$ cat src/rtl/btn_debounce_bank_if.sv
// Button bank bus: raw inputs toward the conditioner, conditioned levels and pulses back.
interface btn_debounce_bank_if #(
    parameter int N_BTN = 2
);
    logic [N_BTN-1:0] btn_i;
    logic [N_BTN-1:0] lvl_o;
    logic [N_BTN-1:0] press_o;
    logic [N_BTN-1:0] release_o;
    logic             any_press_o;

    modport master (output btn_i, input lvl_o, press_o, release_o, any_press_o);
    modport slave  (input btn_i, output lvl_o, press_o, release_o, any_press_o);
endinterface

$ cat src/rtl/btn_debounce_bank.sv
// N-channel push-button conditioner: sync, stability debounce, level and press/release pulses.
// Define AUTO_REPEAT_EN to add hold-to-repeat press pulses.
module btn_debounce_ch #(
    parameter int STABLE_CYC = 1000000,
    parameter int ACT_LOW    = 0,
    parameter int REPEAT_DLY = 50000000,
    parameter int REPEAT_PER = 10000000
) (
    input  logic sys_clk,
    input  logic sys_rst_n,
    input  logic btn,
    output logic lvl,
    output logic press,
    output logic rls,
    output logic press_nxt
);
    localparam int CW = $clog2(STABLE_CYC);

    if (STABLE_CYC < 2 || REPEAT_DLY < 1 || REPEAT_PER < 1) begin : g_bad_param
        $error("btn_debounce_ch: illegal timing parameters");
    end

    logic          b, s1, s2;
    logic [CW-1:0] cnt;
    logic          flip, rise_nxt, fall_nxt;

    assign b        = btn ^ 1'(ACT_LOW);
    assign flip     = (s2 != lvl) && (cnt == CW'(STABLE_CYC - 1));
    assign rise_nxt = flip & s2;
    assign fall_nxt = flip & ~s2;

`ifdef AUTO_REPEAT_EN
    localparam int RMAX = (REPEAT_DLY > REPEAT_PER) ? REPEAT_DLY : REPEAT_PER;
    localparam int RW   = $clog2(RMAX + 1);

    logic [RW-1:0] rc;
    logic          rep_first;
    logic          rep_fire;

    // The release edge wins over a repeat landing on the same cycle.
    assign rep_fire  = lvl && !fall_nxt &&
                       (rc == (rep_first ? RW'(REPEAT_DLY - 1) : RW'(REPEAT_PER - 1)));
    assign press_nxt = rise_nxt | rep_fire;

    always_ff @(posedge sys_clk or negedge sys_rst_n) begin
        if (!sys_rst_n) begin
            rc        <= '0;
            rep_first <= 1'b1;
        end else if (!lvl) begin
            rc        <= '0;
            rep_first <= 1'b1;
        end else if (rep_fire) begin
            rc        <= '0;
            rep_first <= 1'b0;
        end else begin
            rc <= rc + RW'(1);
        end
    end
`else
    assign press_nxt = rise_nxt;
`endif

    always_ff @(posedge sys_clk or negedge sys_rst_n) begin
        if (!sys_rst_n) begin
            s1    <= 1'b0;
            s2    <= 1'b0;
            cnt   <= '0;
            lvl   <= 1'b0;
            press <= 1'b0;
            rls   <= 1'b0;
        end else begin
            s1    <= b;
            s2    <= s1;
            press <= press_nxt;
            rls   <= fall_nxt;
            if (s2 == lvl) begin
                cnt <= '0;
            end else if (flip) begin
                cnt <= '0;
                lvl <= s2;
            end else begin
                cnt <= cnt + CW'(1);
            end
        end
    end
endmodule

module btn_debounce_bank #(
    parameter int N_BTN      = 2,
    parameter int STABLE_CYC = 1000000,
    parameter int ACT_LOW    = 0,
    parameter int REPEAT_DLY = 50000000,
    parameter int REPEAT_PER = 10000000
) (
    input  logic               sys_clk,
    input  logic               sys_rst_n,
    btn_debounce_bank_if.slave bus
);
    logic [N_BTN-1:0] lvl, press, rls, press_nxt;
    logic             any_press;

    for (genvar i = 0; i < N_BTN; i++) begin : g_ch
        btn_debounce_ch #(
            .STABLE_CYC (STABLE_CYC),
            .ACT_LOW    (ACT_LOW),
            .REPEAT_DLY (REPEAT_DLY),
            .REPEAT_PER (REPEAT_PER)
        ) u_ch (
            .sys_clk   (sys_clk),
            .sys_rst_n (sys_rst_n),
            .btn       (bus.btn_i[i]),
            .lvl       (lvl[i]),
            .press     (press[i]),
            .rls       (rls[i]),
            .press_nxt (press_nxt[i])
        );
    end

    // Reduced from the next-state pulses so it lines up with press_o.
    always_ff @(posedge sys_clk or negedge sys_rst_n) begin
        if (!sys_rst_n) any_press <= 1'b0;
        else            any_press <= |press_nxt;
    end

    assign bus.lvl_o       = lvl;
    assign bus.press_o     = press;
    assign bus.release_o   = rls;
    assign bus.any_press_o = any_press;
endmodule
$ cat src/flat_wrapper.sv
// flat-port wrapper written by rule: the top's interface ports become plain ports
module btn_debounce_bank_flat 
#(
    parameter int N_BTN      = 2,
    parameter int STABLE_CYC = 1000000,
    parameter int ACT_LOW    = 0,
    parameter int REPEAT_DLY = 50000000,
    parameter int REPEAT_PER = 10000000
)
  (sys_clk, sys_rst_n, bus_btn_i, bus_lvl_o, bus_press_o, bus_release_o, bus_any_press_o);
  btn_debounce_bank_if #(.N_BTN(N_BTN)) bus_i ();
  input  logic sys_clk;
  input  logic sys_rst_n;
  input wire logic [$bits(bus_i.btn_i)-1:0] bus_btn_i;
  output wire logic [$bits(bus_i.lvl_o)-1:0] bus_lvl_o;
  output wire logic [$bits(bus_i.press_o)-1:0] bus_press_o;
  output wire logic [$bits(bus_i.release_o)-1:0] bus_release_o;
  output wire logic [$bits(bus_i.any_press_o)-1:0] bus_any_press_o;
  assign bus_i.btn_i = bus_btn_i;
  assign bus_lvl_o = bus_i.lvl_o;
  assign bus_press_o = bus_i.press_o;
  assign bus_release_o = bus_i.release_o;
  assign bus_any_press_o = bus_i.any_press_o;
  btn_debounce_bank #(.N_BTN(N_BTN), .STABLE_CYC(STABLE_CYC), .ACT_LOW(ACT_LOW), .REPEAT_DLY(REPEAT_DLY), .REPEAT_PER(REPEAT_PER)) u_core (.sys_clk(sys_clk), .sys_rst_n(sys_rst_n), .bus(bus_i));
endmodule
$ cat config.mk
export PLATFORM = ihp-sg13g2
export DESIGN_NAME = btn_debounce_bank_flat
export DESIGN_NICKNAME = d
export VERILOG_FILES = /design/src/rtl/btn_debounce_bank_if.sv /design/src/rtl/btn_debounce_bank.sv /design/src/flat_wrapper.sv
export SDC_FILE = /design/constraint.sdc
export NUM_CORES = 1
export LEC_CHECK = 0
export BUFFER_PORTS_ARGS = -buffer_cell sg13g2_buf_4
export CORE_ASPECT_RATIO = 0.75
export CORE_UTILIZATION = 47
export CTS_BUF_LIST = sg13g2_buf_8
export DETAILED_ROUTE_END_ITERATION = 7
export PLACE_DENSITY = 0.69
export SETUP_SLACK_MARGIN = 0.02
export SYNTH_ARGS = -nofsm -noshare
export SYNTH_HDL_FRONTEND = slang
export SYNTH_SLANG_ARGS = --single-unit
$ cat constraint.sdc
create_clock -name sys_clk -period 2.3 [get_ports sys_clk]
set_input_delay 0.23 -clock sys_clk [delete_from_list [all_inputs] [get_ports sys_clk]]
set_output_delay 0.23 -clock sys_clk [all_outputs]
set_load 0.03 [all_outputs]
==> qor.txt, run 1 <==
Status - complete, no violations
Post-route design area - 4910 um^2
Via count of the first global-routing pass - 1853
Critical path arrival - 1510 ps
ANT cells - 0
Area of the multi-input gates - 1810 um^2
I/O pins - 11
HPWL Detailed - 4590 um
Largest net degree at the start of global routing - 9
Crit Path Max Fanout - 8
Clk buf depth - 2
Cell chain of the critical path - nand4_1 -> nor2_1 -> and4_1 -> mux2_1
Syn nets - 256
Layout fillers - 520
Detailed Route WL - 6240 um
Critical setup path kind - reg2reg
First-pass GRT wire length - 10700 um
CP max stage delay - 320 ps
Share of cells above drive strength 1 - 8.73%
H-Tree Depth - 3
Critical path startpoint category - flop
Post-synthesis cell area - 4530 um^2
Worst-Skew Late Latency - 180 ps
Vias post-DR - 1735
Core footprint - 9380 um^2
Final Hold Fails - 0
Fin Setup TNS - 0 ps
Final net count - 276
Seq cells post-synth - 51
Worst EP required - 2360 ps
Max-fanout violation count - 0
Clk root buf - buf_8
# resized after CTS - 0
Hold Crit Class - in2reg
Number of DRC markers in iteration 0 - 65
Tap Count - 0
Setup repair after global routing missed its margin - no
Die width - 148 um
Top_reg_cell synth - dfrbpq_1
Area Growth Syn to Fin - 8.29%
Routed len/inst - 22.7 um
Die height - 120 um
Max cap viols - 0
Cell area power density - 359 nW/um^2
Seq/Total Area, Yosys - 55.1%
YS warnings - 1
Cells after Synth - 252
Drt pass-1 iters - 4
Relative slew slack - 86.4%
Hold-fix buffers, CTS - 0
Starting density of the core - 48.3%
Buffer count from post-CTS setup fixing - 0
Yosys cell types - 26
Slew @ Worst Pin - 342 ps
Slew Limit Fails - 0
Syn_area_per_cell - 18.0 um^2
Post-Route Utilization - 52.3%
Critical Path Sink Type - flop
CTS Buf Count - 9
Total Routing Usage GR - 5.32%
Max Freq - 690 MHz
Min cycle time layout - 1450 ps
Setup-failing EPs final - 0
Antenna violations before repair - 0
DR vias/cell - 6.31
Routability cong. - 0.466
Full die area - 17800 um^2
Seq. cell area - 2500 um^2
DRT antenna net count - 0
Clk sinks - 51
Residual DRC - 0
GR Overflow Total - 0
CP max-delay cell - and4_1
CTS tree - built
Leak - 300 nW
I/O Buffers - 10
Clk_skew - 5.50 ps
Site Rows - 22
Placed Area - 4670 um^2
Final period utilization - 63.0%
Pwr Total - 1.76 mW
Worst IR Drop VDD - 2.97 mV
Reg clk slew, reported paths - 30 ps
cell type report:
class / instances / share of cell area (%)
clock buffers: 9 / 4.33
clock inverters: 5 / 0.555
inverters: 21 / 2.33
multi-input cells: 165 / 36.9
flip-flops and latches: 51 / 50.9
repair buffers: 24 / 5.03
cells in the mapped netlist, types with 2 or more instances:
master,instances,area (um^2)
nor4_2,2,43.5
inv_1,21,114
nor4_1,19,207
nor3_1,13,118
and3_2,2,25.4
nor2_1,37,269
and4_1,7,102
xnor2_1,26,377
nand4_1,12,131
a21oi_1,3,27.2
mux2_1,8,145
and3_1,2,25.4
and2_1,5,45.4
dfrbpq_1,51,2500
buf_1,14,102
nand3_1,8,72.6
xor2_1,5,72.6
nand2_1,7,50.8
o21ai_1,2,18.1
nand2b_1,2,18.1
through the flow:
step	hold WS, ps	setup slack, ps	cells
detailed placement	184	863	261
finish	143	851	275
floorplan	184	1080	252
CTS	131	857	275
global route	123	758	275
global placement	185	887	261
registers in the layout, summed over array words and instances (netlist names):
register	flops
u_core.bus.any_press_o	1
u_core.g_ch.u_ch.cnt	40
u_core.g_ch.u_ch.rls	2
u_core.g_ch.u_ch.press	2
u_core.g_ch.u_ch.s2	2
u_core.g_ch.u_ch.s1	2
u_core.g_ch.u_ch.lvl	2
metal layers:
metal	part of all wire [%]	track usage (%)	vias up	routed length, um
Metal2	49	12.1	771	3040
Metal3	49	9.44	18	3090
Metal4	1.8	0	0	112
Metal1	-	-	946	-
Metal5	0	0	-	0
power breakdown:
part / internal (mW) / switching (mW)
logic: 0.0109 / 0.0210
clock network: 0.294 / 0.216
registers: 1.21 / 0.00772
total: 1.52 / 0.245
final timing paths:
kind	from	depth (start not counted)	slack, ps	end
max	u_core.g_ch[0].u_ch.cnt[0]$_DFF_PN0_	4	850	u_core.g_ch[0].u_ch.lvl$_DFFE_PN0P_
min	bus_btn_i[1]	1	140	u_core.g_ch[1].u_ch.s1$_DFF_PN0_
max reg2reg	u_core.g_ch[0].u_ch.cnt[0]$_DFF_PN0_	4	850	u_core.g_ch[0].u_ch.lvl$_DFFE_PN0P_
min reg2reg	u_core.g_ch[0].u_ch.s1$_DFF_PN0_	0	190	u_core.g_ch[0].u_ch.s2$_DFF_PN0_
max in group asynchronous	sys_rst_n	3	1510	u_core.g_ch[1].u_ch.s2$_DFF_PN0_
min in group asynchronous	sys_rst_n	1	240	u_core.g_ch[0].u_ch.cnt[18]$_DFF_PN0_
layout by cell type (no fill, tap or decap), types with 9 or more instances in the layout:
cell type and instances:
nand4_1 12, xnor2_1 26, nor3_1 13, buf_4 10, buf_8 9, buf_1 14
nor4_1 19, nor2_1 37, dfrbpq_1 51, inv_1 26
logic make-up after synthesis:
group	after synthesis	synth area share (%)
buf+inv	36	4.96
simple gates	119	25.2
mux	8	3.20
flops	51	55.1
xor+xnor	31	9.93
compound gates	7	1.60
critical path: cells and delay by family, from the launching register on:
kind          cells  cell delay, ps
flops             1             230
simple gates      3             910
mux               1             200
Note: power is estimated with default switching activity, not from simulation.
==> run 2, diff against run 1 <==
==> constraint.sdc (replaced) <==
create_clock -name sys_clk -period 1.43 [get_ports sys_clk]
set_input_delay 0.143 -clock sys_clk [delete_from_list [all_inputs] [get_ports sys_clk]]
set_output_delay 0.143 -clock sys_clk [all_outputs]
set_load 0.03 [all_outputs]
==> run 2 against run 1 <==
Compared with the run above: clock-buffer cell count unchanged; utilization up 0.99 points; combinational power up 70%; clock skew down 2.1 ps; wire length up 2.7%; setup slack worse by 720 ps; final cell count up 4.0%; power up 61%; clock power up 60%; critical endpoint is now u_core.g_ch[1].u_ch.cnt[19]$_DFF_PN0_.
==> qor.txt, run 2 (synthesis gave the netlist of run 1 again) <==
Detailed Route WL - 6400 um (+2.7%)
FF-to-FF Start - u_core.g_ch[1].u_ch.cnt[6]$_DFF_PN0_
Full die area - 17800 um^2 (unchanged)
Final period utilization - 90.7% (+28 points)
Area Growth Syn to Fin - 10.3%
Vias post-DR - 1776 (+2.4%)
DR vias/cell - 6.21 (-1.6%)
Max Freq - 771 MHz (+12%)
Critical path startpoint category - flop
Delay-heaviest family, CP - simple AND/OR/NAND/NOR gates
Levels on crit path - 4 (unchanged)
I/O pins - 11 (unchanged)
Terminus of the critical flop-to-flop path - u_core.g_ch[1].u_ch.cnt[19]$_DFF_PN0_
Clk buf depth - 2 (unchanged)
Reg clk slew, reported paths - 30 ps (about the same)
DRT antenna net count - 0 (unchanged)
ANT cells - 0 (unchanged)
Worst EP required - 1470 ps (-890 ps)
Clk root buf - buf_8
First-pass GRT wire length - 10600 um (-0.95%)
Final net count - 287 (+4.0%)
I/O Buffers - 10 (unchanged)
Hold Crit Class - in2reg
CTS tree - built
Most flops, register - u_core.g_ch.u_ch.cnt
Setup repair after global routing missed its margin - yes
Slew Limit Fails - 0 (unchanged)
CP max stage delay - 300 ps (-20 ps)
Crit Path Max Fanout - 4 (-4)
HPWL Detailed - 4700 um (+2.4%)
Commonest non-fill, non-tap cell in the layout - dfrbpq_1
Tap Count - 0 (unchanged)
FF-to-FF setup slack - 130 ps (-720 ps)
Final Hold Fails - 0 (unchanged)
Most frequent cells in the layout - dfrbpq_1, nor2_1, inv_1, xnor2_1, buf_1
Relative slew slack - 87.4% (+1.1 points)
Drt pass-1 iters - 4 (unchanged)
Worst IR Drop VDD - 3.59 mV (+21%)
Min cycle time layout - 1300 ps (-151 ps)
CTS Buf Count - 9 (unchanged)
Critical Path Sink Type - flop
Final Hold Slack - 54.2 ps (-89.0 ps)
Cell chain of the critical path - nand4_1 -> nor4_2 -> mux2_1 -> nor4_1
Fin Setup TNS - 0 ps (unchanged)
Routability cong. - 0.466 (about the same)
Clk sinks - 51 (unchanged)
Max-fanout violation count - 0 (unchanged)
Share of cells above drive strength 1 - 9.09% (+0.36 points)
Via count of the first global-routing pass - 1810 (-2.3%)
Leak - 295 nW (-1.8%)
CP max-delay cell - nor4_2
Largest net degree at the start of global routing - 9 (unchanged)
Residual DRC - 0 (unchanged)
Buffer count from post-CTS setup fixing - 0 (unchanged)
Setup-failing EPs final - 0 (unchanged)
Die width - 148 um (unchanged)
Critical path arrival - 1330 ps (-180 ps)
Max cap viols - 0 (unchanged)
Hold_sp - bus_btn_i[1]
Die height - 120 um (unchanged)
R2R cell count - 4 (unchanged)
Status - complete, no violations
Antenna violations before repair - 0 (unchanged)
GR Overflow Total - 0 (unchanged)
Clk_skew - 3.35 ps (-2.15 ps)
Max reg flops - 40 (unchanged)
H-Tree Depth - 3 (unchanged)
Core footprint - 9380 um^2 (unchanged)
Hold path endpoint - u_core.g_ch[1].u_ch.s1$_DFF_PN0_
Starting density of the core - 48.3% (unchanged)
Routed len/inst - 22.4 um (-1.2%)
Hold depth - 1 (unchanged)
Critical setup path kind - reg2reg
Number of DRC markers in iteration 0 - 95 (+46%)
WP buf/inv - 0 (unchanged)
Total Routing Usage GR - 5.36% (+0.034 points)
Site Rows - 22 (unchanged)
Worst-Skew Late Latency - 180 ps (about the same)
Slew @ Worst Pin - 315 ps (-26.5 ps)
Cell area power density - 566 nW/um^2 (+58%)
## run 2: cell types whose count changed in the layout (fill, tap and decap cells not counted)
| cell | delta |
|---|---|
| buf_1 | +10 |
| buf_2 | +1 |
| nor4_1 | -1 |
| nor4_2 | +1 |
## run 2: per-layer routing
| metal | GRT usage, % | up-vias | wire length [um] |
|---|---|---|---|
| Metal4 | 0 | 0 | 72 |
| Metal3 | 9.18 | 24 | 3120 |
| Metal5 | 0 | - | 0 |
| Metal2 | 12.6 | 788 | 3210 |
| Metal1 | - | 964 | - |
## run 2: worst max path at each step
stage                                            endpoint  slack (ps)                            startpoint
global route        u_core.g_ch[1].u_ch.cnt[19]$_DFF_PN0_          10  u_core.g_ch[1].u_ch.cnt[6]$_DFF_PN0_
CTS                 u_core.g_ch[1].u_ch.cnt[17]$_DFF_PN0_         100  u_core.g_ch[1].u_ch.cnt[6]$_DFF_PN0_
floorplan           u_core.g_ch[0].u_ch.cnt[18]$_DFF_PN0_         210  u_core.g_ch[0].u_ch.cnt[0]$_DFF_PN0_
finish              u_core.g_ch[1].u_ch.cnt[19]$_DFF_PN0_         130  u_core.g_ch[1].u_ch.cnt[6]$_DFF_PN0_
global placement    u_core.g_ch[1].u_ch.cnt[17]$_DFF_PN0_         140  u_core.g_ch[1].u_ch.cnt[6]$_DFF_PN0_
detailed placement  u_core.g_ch[1].u_ch.cnt[17]$_DFF_PN0_         110  u_core.g_ch[1].u_ch.cnt[6]$_DFF_PN0_
## run 2: final cells by class
cell class	instances	area [um^2]
Fill cell	520	4380
Timing Repair Buffer	35	328
Multi-Input combinational cell	165	1820
Clock buffer	9	212
Sequential cell	51	2500
Inverter	21	114
Clock inverter	5	27.2
## run 2: power breakdown
group | total (mW) | internal (mW) | switching [mW]
sequential | 1.96 | 1.95 | 0.0119
combinational | 0.0543 | 0.0195 | 0.0348
clock | 0.816 | 0.473 | 0.343
## run 2: what timing repair did
item | 4_1_cts | 5_1_grt
endpoints found under the setup margin | 0 | 1
hold buffers | 0 | 0
gates resized for setup | 0 | 1
## run 2: metrics by stage
stage | total power [mW] | instances | setup slack (ps) | area (um^2) | utilization [%]
after floorplan | 2.00 | 252 | 207 | 4530 | -
after global placement | 2.03 | 272 | 136 | 4750 | 50.6
after detailed placement | 2.03 | 272 | 111 | 4750 | 50.6
after CTS | 2.85 | 286 | 96.7 | 4990 | 53.2
after global routing | 2.91 | 286 | 13.4 | 5000 | 53.3
final | 2.83 | 286 | 133 | 5000 | 53.3
==> run 3, diff against run 2 <==
--- a/config.mk
+++ b/config.mk
@@ -11,6 +11,7 @@
 export CTS_BUF_LIST = sg13g2_buf_8
 export DETAILED_ROUTE_END_ITERATION = 7
 export PLACE_DENSITY = 0.69
+export REMOVE_ABC_BUFFERS = 1
 export SETUP_SLACK_MARGIN = 0.02
 export SYNTH_ARGS = -nofsm -noshare
 export SYNTH_HDL_FRONTEND = slang
==> run 3 against run 2 <==
Compared with the run above: hold slack improved by 4.0 ps; combinational power decreased by 2%; final cell count fell by 1.4%; sequential power barely moved; via count is 1.1% higher; critical path type unchanged; critical endpoint is now u_core.g_ch[1].u_ch.cnt[17]$_DFF_PN0_.
==> qor.txt, run 3 (synthesis gave the netlist of run 1 again) <==
Starting density of the core - 48.3% (unchanged)
Via count of the first global-routing pass - 1868 (+3.2%)
Setup-failing EPs final - 0 (unchanged)
Final WS setup - 131 ps (-1.70 ps)
Worst-Skew Late Latency - 170 ps (about the same)
Delay-heaviest family, CP - simple AND/OR/NAND/NOR gates
H-Tree Depth - 3 (unchanged)
Area Growth Syn to Fin - 9.53%
Final Hold Fails - 0 (unchanged)
Metal4 global-route usage - 0% (unchanged)
GR Layer Usage Metal3 - 9.48% (+0.30 points)
Most frequent cells in the layout - dfrbpq_1, nor2_1, inv_1, xnor2_1, nor4_1
DR vias/cell - 6.37 (+2.5%)
Slew @ Worst Pin - 291 ps (-24.7 ps)
Full die area - 17800 um^2 (unchanged)
Routed len/inst - 21.5 um (-4.1%)
Hold_sp - bus_btn_i[0]
Critical setup path kind - reg2reg
CTS Buf Count - 9 (unchanged)
Status - complete, no violations
Min cycle time layout - 1300 ps (+1.70 ps)
Hold depth - 1 (unchanged)
Site Rows - 22 (unchanged)
Cell area power density - 569 nW/um^2 (+0.53%)
Hold-fix buffers, CTS - 0 (unchanged)
Drt pass-1 iters - 4 (unchanged)
Crit Path Max Fanout - 6 (+2)
CTS tree - built
WL Metal4 - 44 um (-39%)
ANT cells - 0 (unchanged)
First-pass GRT wire length - 10400 um (-1.6%)
Tap Count - 0 (unchanged)
Most flops, register - u_core.g_ch.u_ch.cnt
R2R cell count - 4 (unchanged)
WP buf/inv - 0 (unchanged)
Buffer count from post-CTS setup fixing - 0 (unchanged)
Critical path arrival - 1330 ps (about the same)
Routability cong. - 0.436 (-6.6%)
Setup repair after global routing missed its margin - no
Crit-path most repeated cell - nor4_1
Total Routing Usage GR - 5.12% (-0.24 points)
Vias post-DR - 1795 (+1.1%)
Core footprint - 9380 um^2 (unchanged)
GR peak layer - Metal2
Max-fanout violation count - 0 (unchanged)
Reg clk slew, reported paths - 30 ps (about the same)
I/O Buffers - 10 (unchanged)
Worst EP required - 1460 ps (about the same)
Relative slew slack - 88.4% (+0.98 points)
Metal2 WL - 2900 um (-9.6%)
Terminus of the critical flop-to-flop path - u_core.g_ch[1].u_ch.cnt[17]$_DFF_PN0_
Critical Path Sink Type - flop
Final net count - 283 (-1.4%)
Pwr Total - 2.82 mW (-0.20%)
CP max stage delay - 310 ps (about the same)
Die width - 148 um (unchanged)
Final Hold Slack - 58.2 ps (+4.03 ps)
I/O pins - 11 (unchanged)
Number of DRC markers in iteration 0 - 63 (-34%)
Antenna violations before repair - 0 (unchanged)
Metal2 usage - 11.1% (-1.5 points)
Post-Route Utilization - 52.9% (-0.39 points)
Cell chain of the critical path - nand4_1 -> nor4_1 -> mux2_1 -> nor4_1
Critical path startpoint category - flop
FF-to-FF Start - u_core.g_ch[1].u_ch.cnt[0]$_DFF_PN0_
Leak - 302 nW (+2.6%)
Place WS - 128 ps (+16.7 ps)
GR Overflow Total - 0 (unchanged)
CP max-delay cell - nor4_1
Commonest non-fill, non-tap cell in the layout - dfrbpq_1
Max Freq - 770 MHz (-0.13%)
Clk buf depth - 2 (unchanged)
Clk_skew - 3.01 ps (-0.342 ps)
Largest net degree at the start of global routing - 9 (unchanged)
Max reg flops - 40 (unchanged)
Clk root buf - buf_8
Hold Crit Class - in2reg
Slew Limit Fails - 0 (unchanged)
DRT antenna net count - 0 (unchanged)
Detailed Route WL - 6060 um (-5.4%)
Residual DRC - 0 (unchanged)
Share of cells above drive strength 1 - 9.57% (+0.48 points)
FF-to-FF setup slack - 130 ps (about the same)
Clk sinks - 51 (unchanged)
Worst IR Drop VDD - 5.37 mV (+50%)
HPWL Detailed - 4570 um (-2.8%)
Max cap viols - 0 (unchanged)
Final period utilization - 90.8% (+0.12 points)
Routed wl Metal3 - 3110 um (-0.32%)
Fin Setup TNS - 0 ps (unchanged)
Hold path endpoint - u_core.g_ch[0].u_ch.s1$_DFF_PN0_
# resized after CTS - 0 (unchanged)
Die height - 120 um (unchanged)
-- run 3: cell count changes in the layout (fill, tap and decap cells not counted), sizes merged --
| cell | change |
|---|---|
| buf | -4 |
-- run 3: layer usage --
layer   vias up  share of wire [%]
Metal1      960                  -
Metal2      821                 48
Metal3       14                 51
Metal4        0               0.73
Metal5        -                  0
-- run 3: metrics by stage --
stage,cells,cell area [um^2]
after floorplan,237,4420
after global placement,266,4710
after detailed placement,266,4710
after CTS,280,4950
after global routing,282,4960
final,282,4960
-- run 3: layout make-up --
| class | instances | area [um^2] |
|---|---|---|
| inverter | 21 | 114 |
| sequential | 51 | 2500 |
| clock buffer | 9 | 212 |
| fill | 498 | 4420 |
| clock inverter | 5 | 27.2 |
| multi-input combinational | 165 | 1810 |
| timing repair buffer | 31 | 303 |
-- run 3: where the power goes --
group	internal [mW]	total, mW	switching, mW
sequential	1.95	1.96	0.0114
clock	0.473	0.812	0.338
combinational	0.0187	0.0534	0.0347
total	2.44	2.82	0.385
-- run 3: worst reg2reg max path, stage delays in order, from the launching register on --
cell and delay (ps):
dfrbpq_1 230, nand4_1 260, nor4_1 310, mux2_1 230, nor4_1 130
-- run 3: how the worst max path moves through the flow --
stage	start	end	cells past startpoint
after detailed placement	u_core.g_ch[0].u_ch.cnt[12]$_DFF_PN0_	u_core.g_ch[0].u_ch.cnt[17]$_DFF_PN0_	4
final	u_core.g_ch[1].u_ch.cnt[0]$_DFF_PN0_	u_core.g_ch[1].u_ch.cnt[17]$_DFF_PN0_	4
after floorplan	u_core.g_ch[0].u_ch.cnt[0]$_DFF_PN0_	u_core.g_ch[0].u_ch.lvl$_DFFE_PN0P_	4
after CTS	u_core.g_ch[0].u_ch.cnt[12]$_DFF_PN0_	u_core.g_ch[0].u_ch.cnt[17]$_DFF_PN0_	4
after global placement	u_core.g_ch[0].u_ch.cnt[12]$_DFF_PN0_	u_core.g_ch[0].u_ch.cnt[17]$_DFF_PN0_	4
after global routing	u_core.g_ch[1].u_ch.cnt[1]$_DFF_PN0_	u_core.g_ch[1].u_ch.cnt[17]$_DFF_PN0_	4
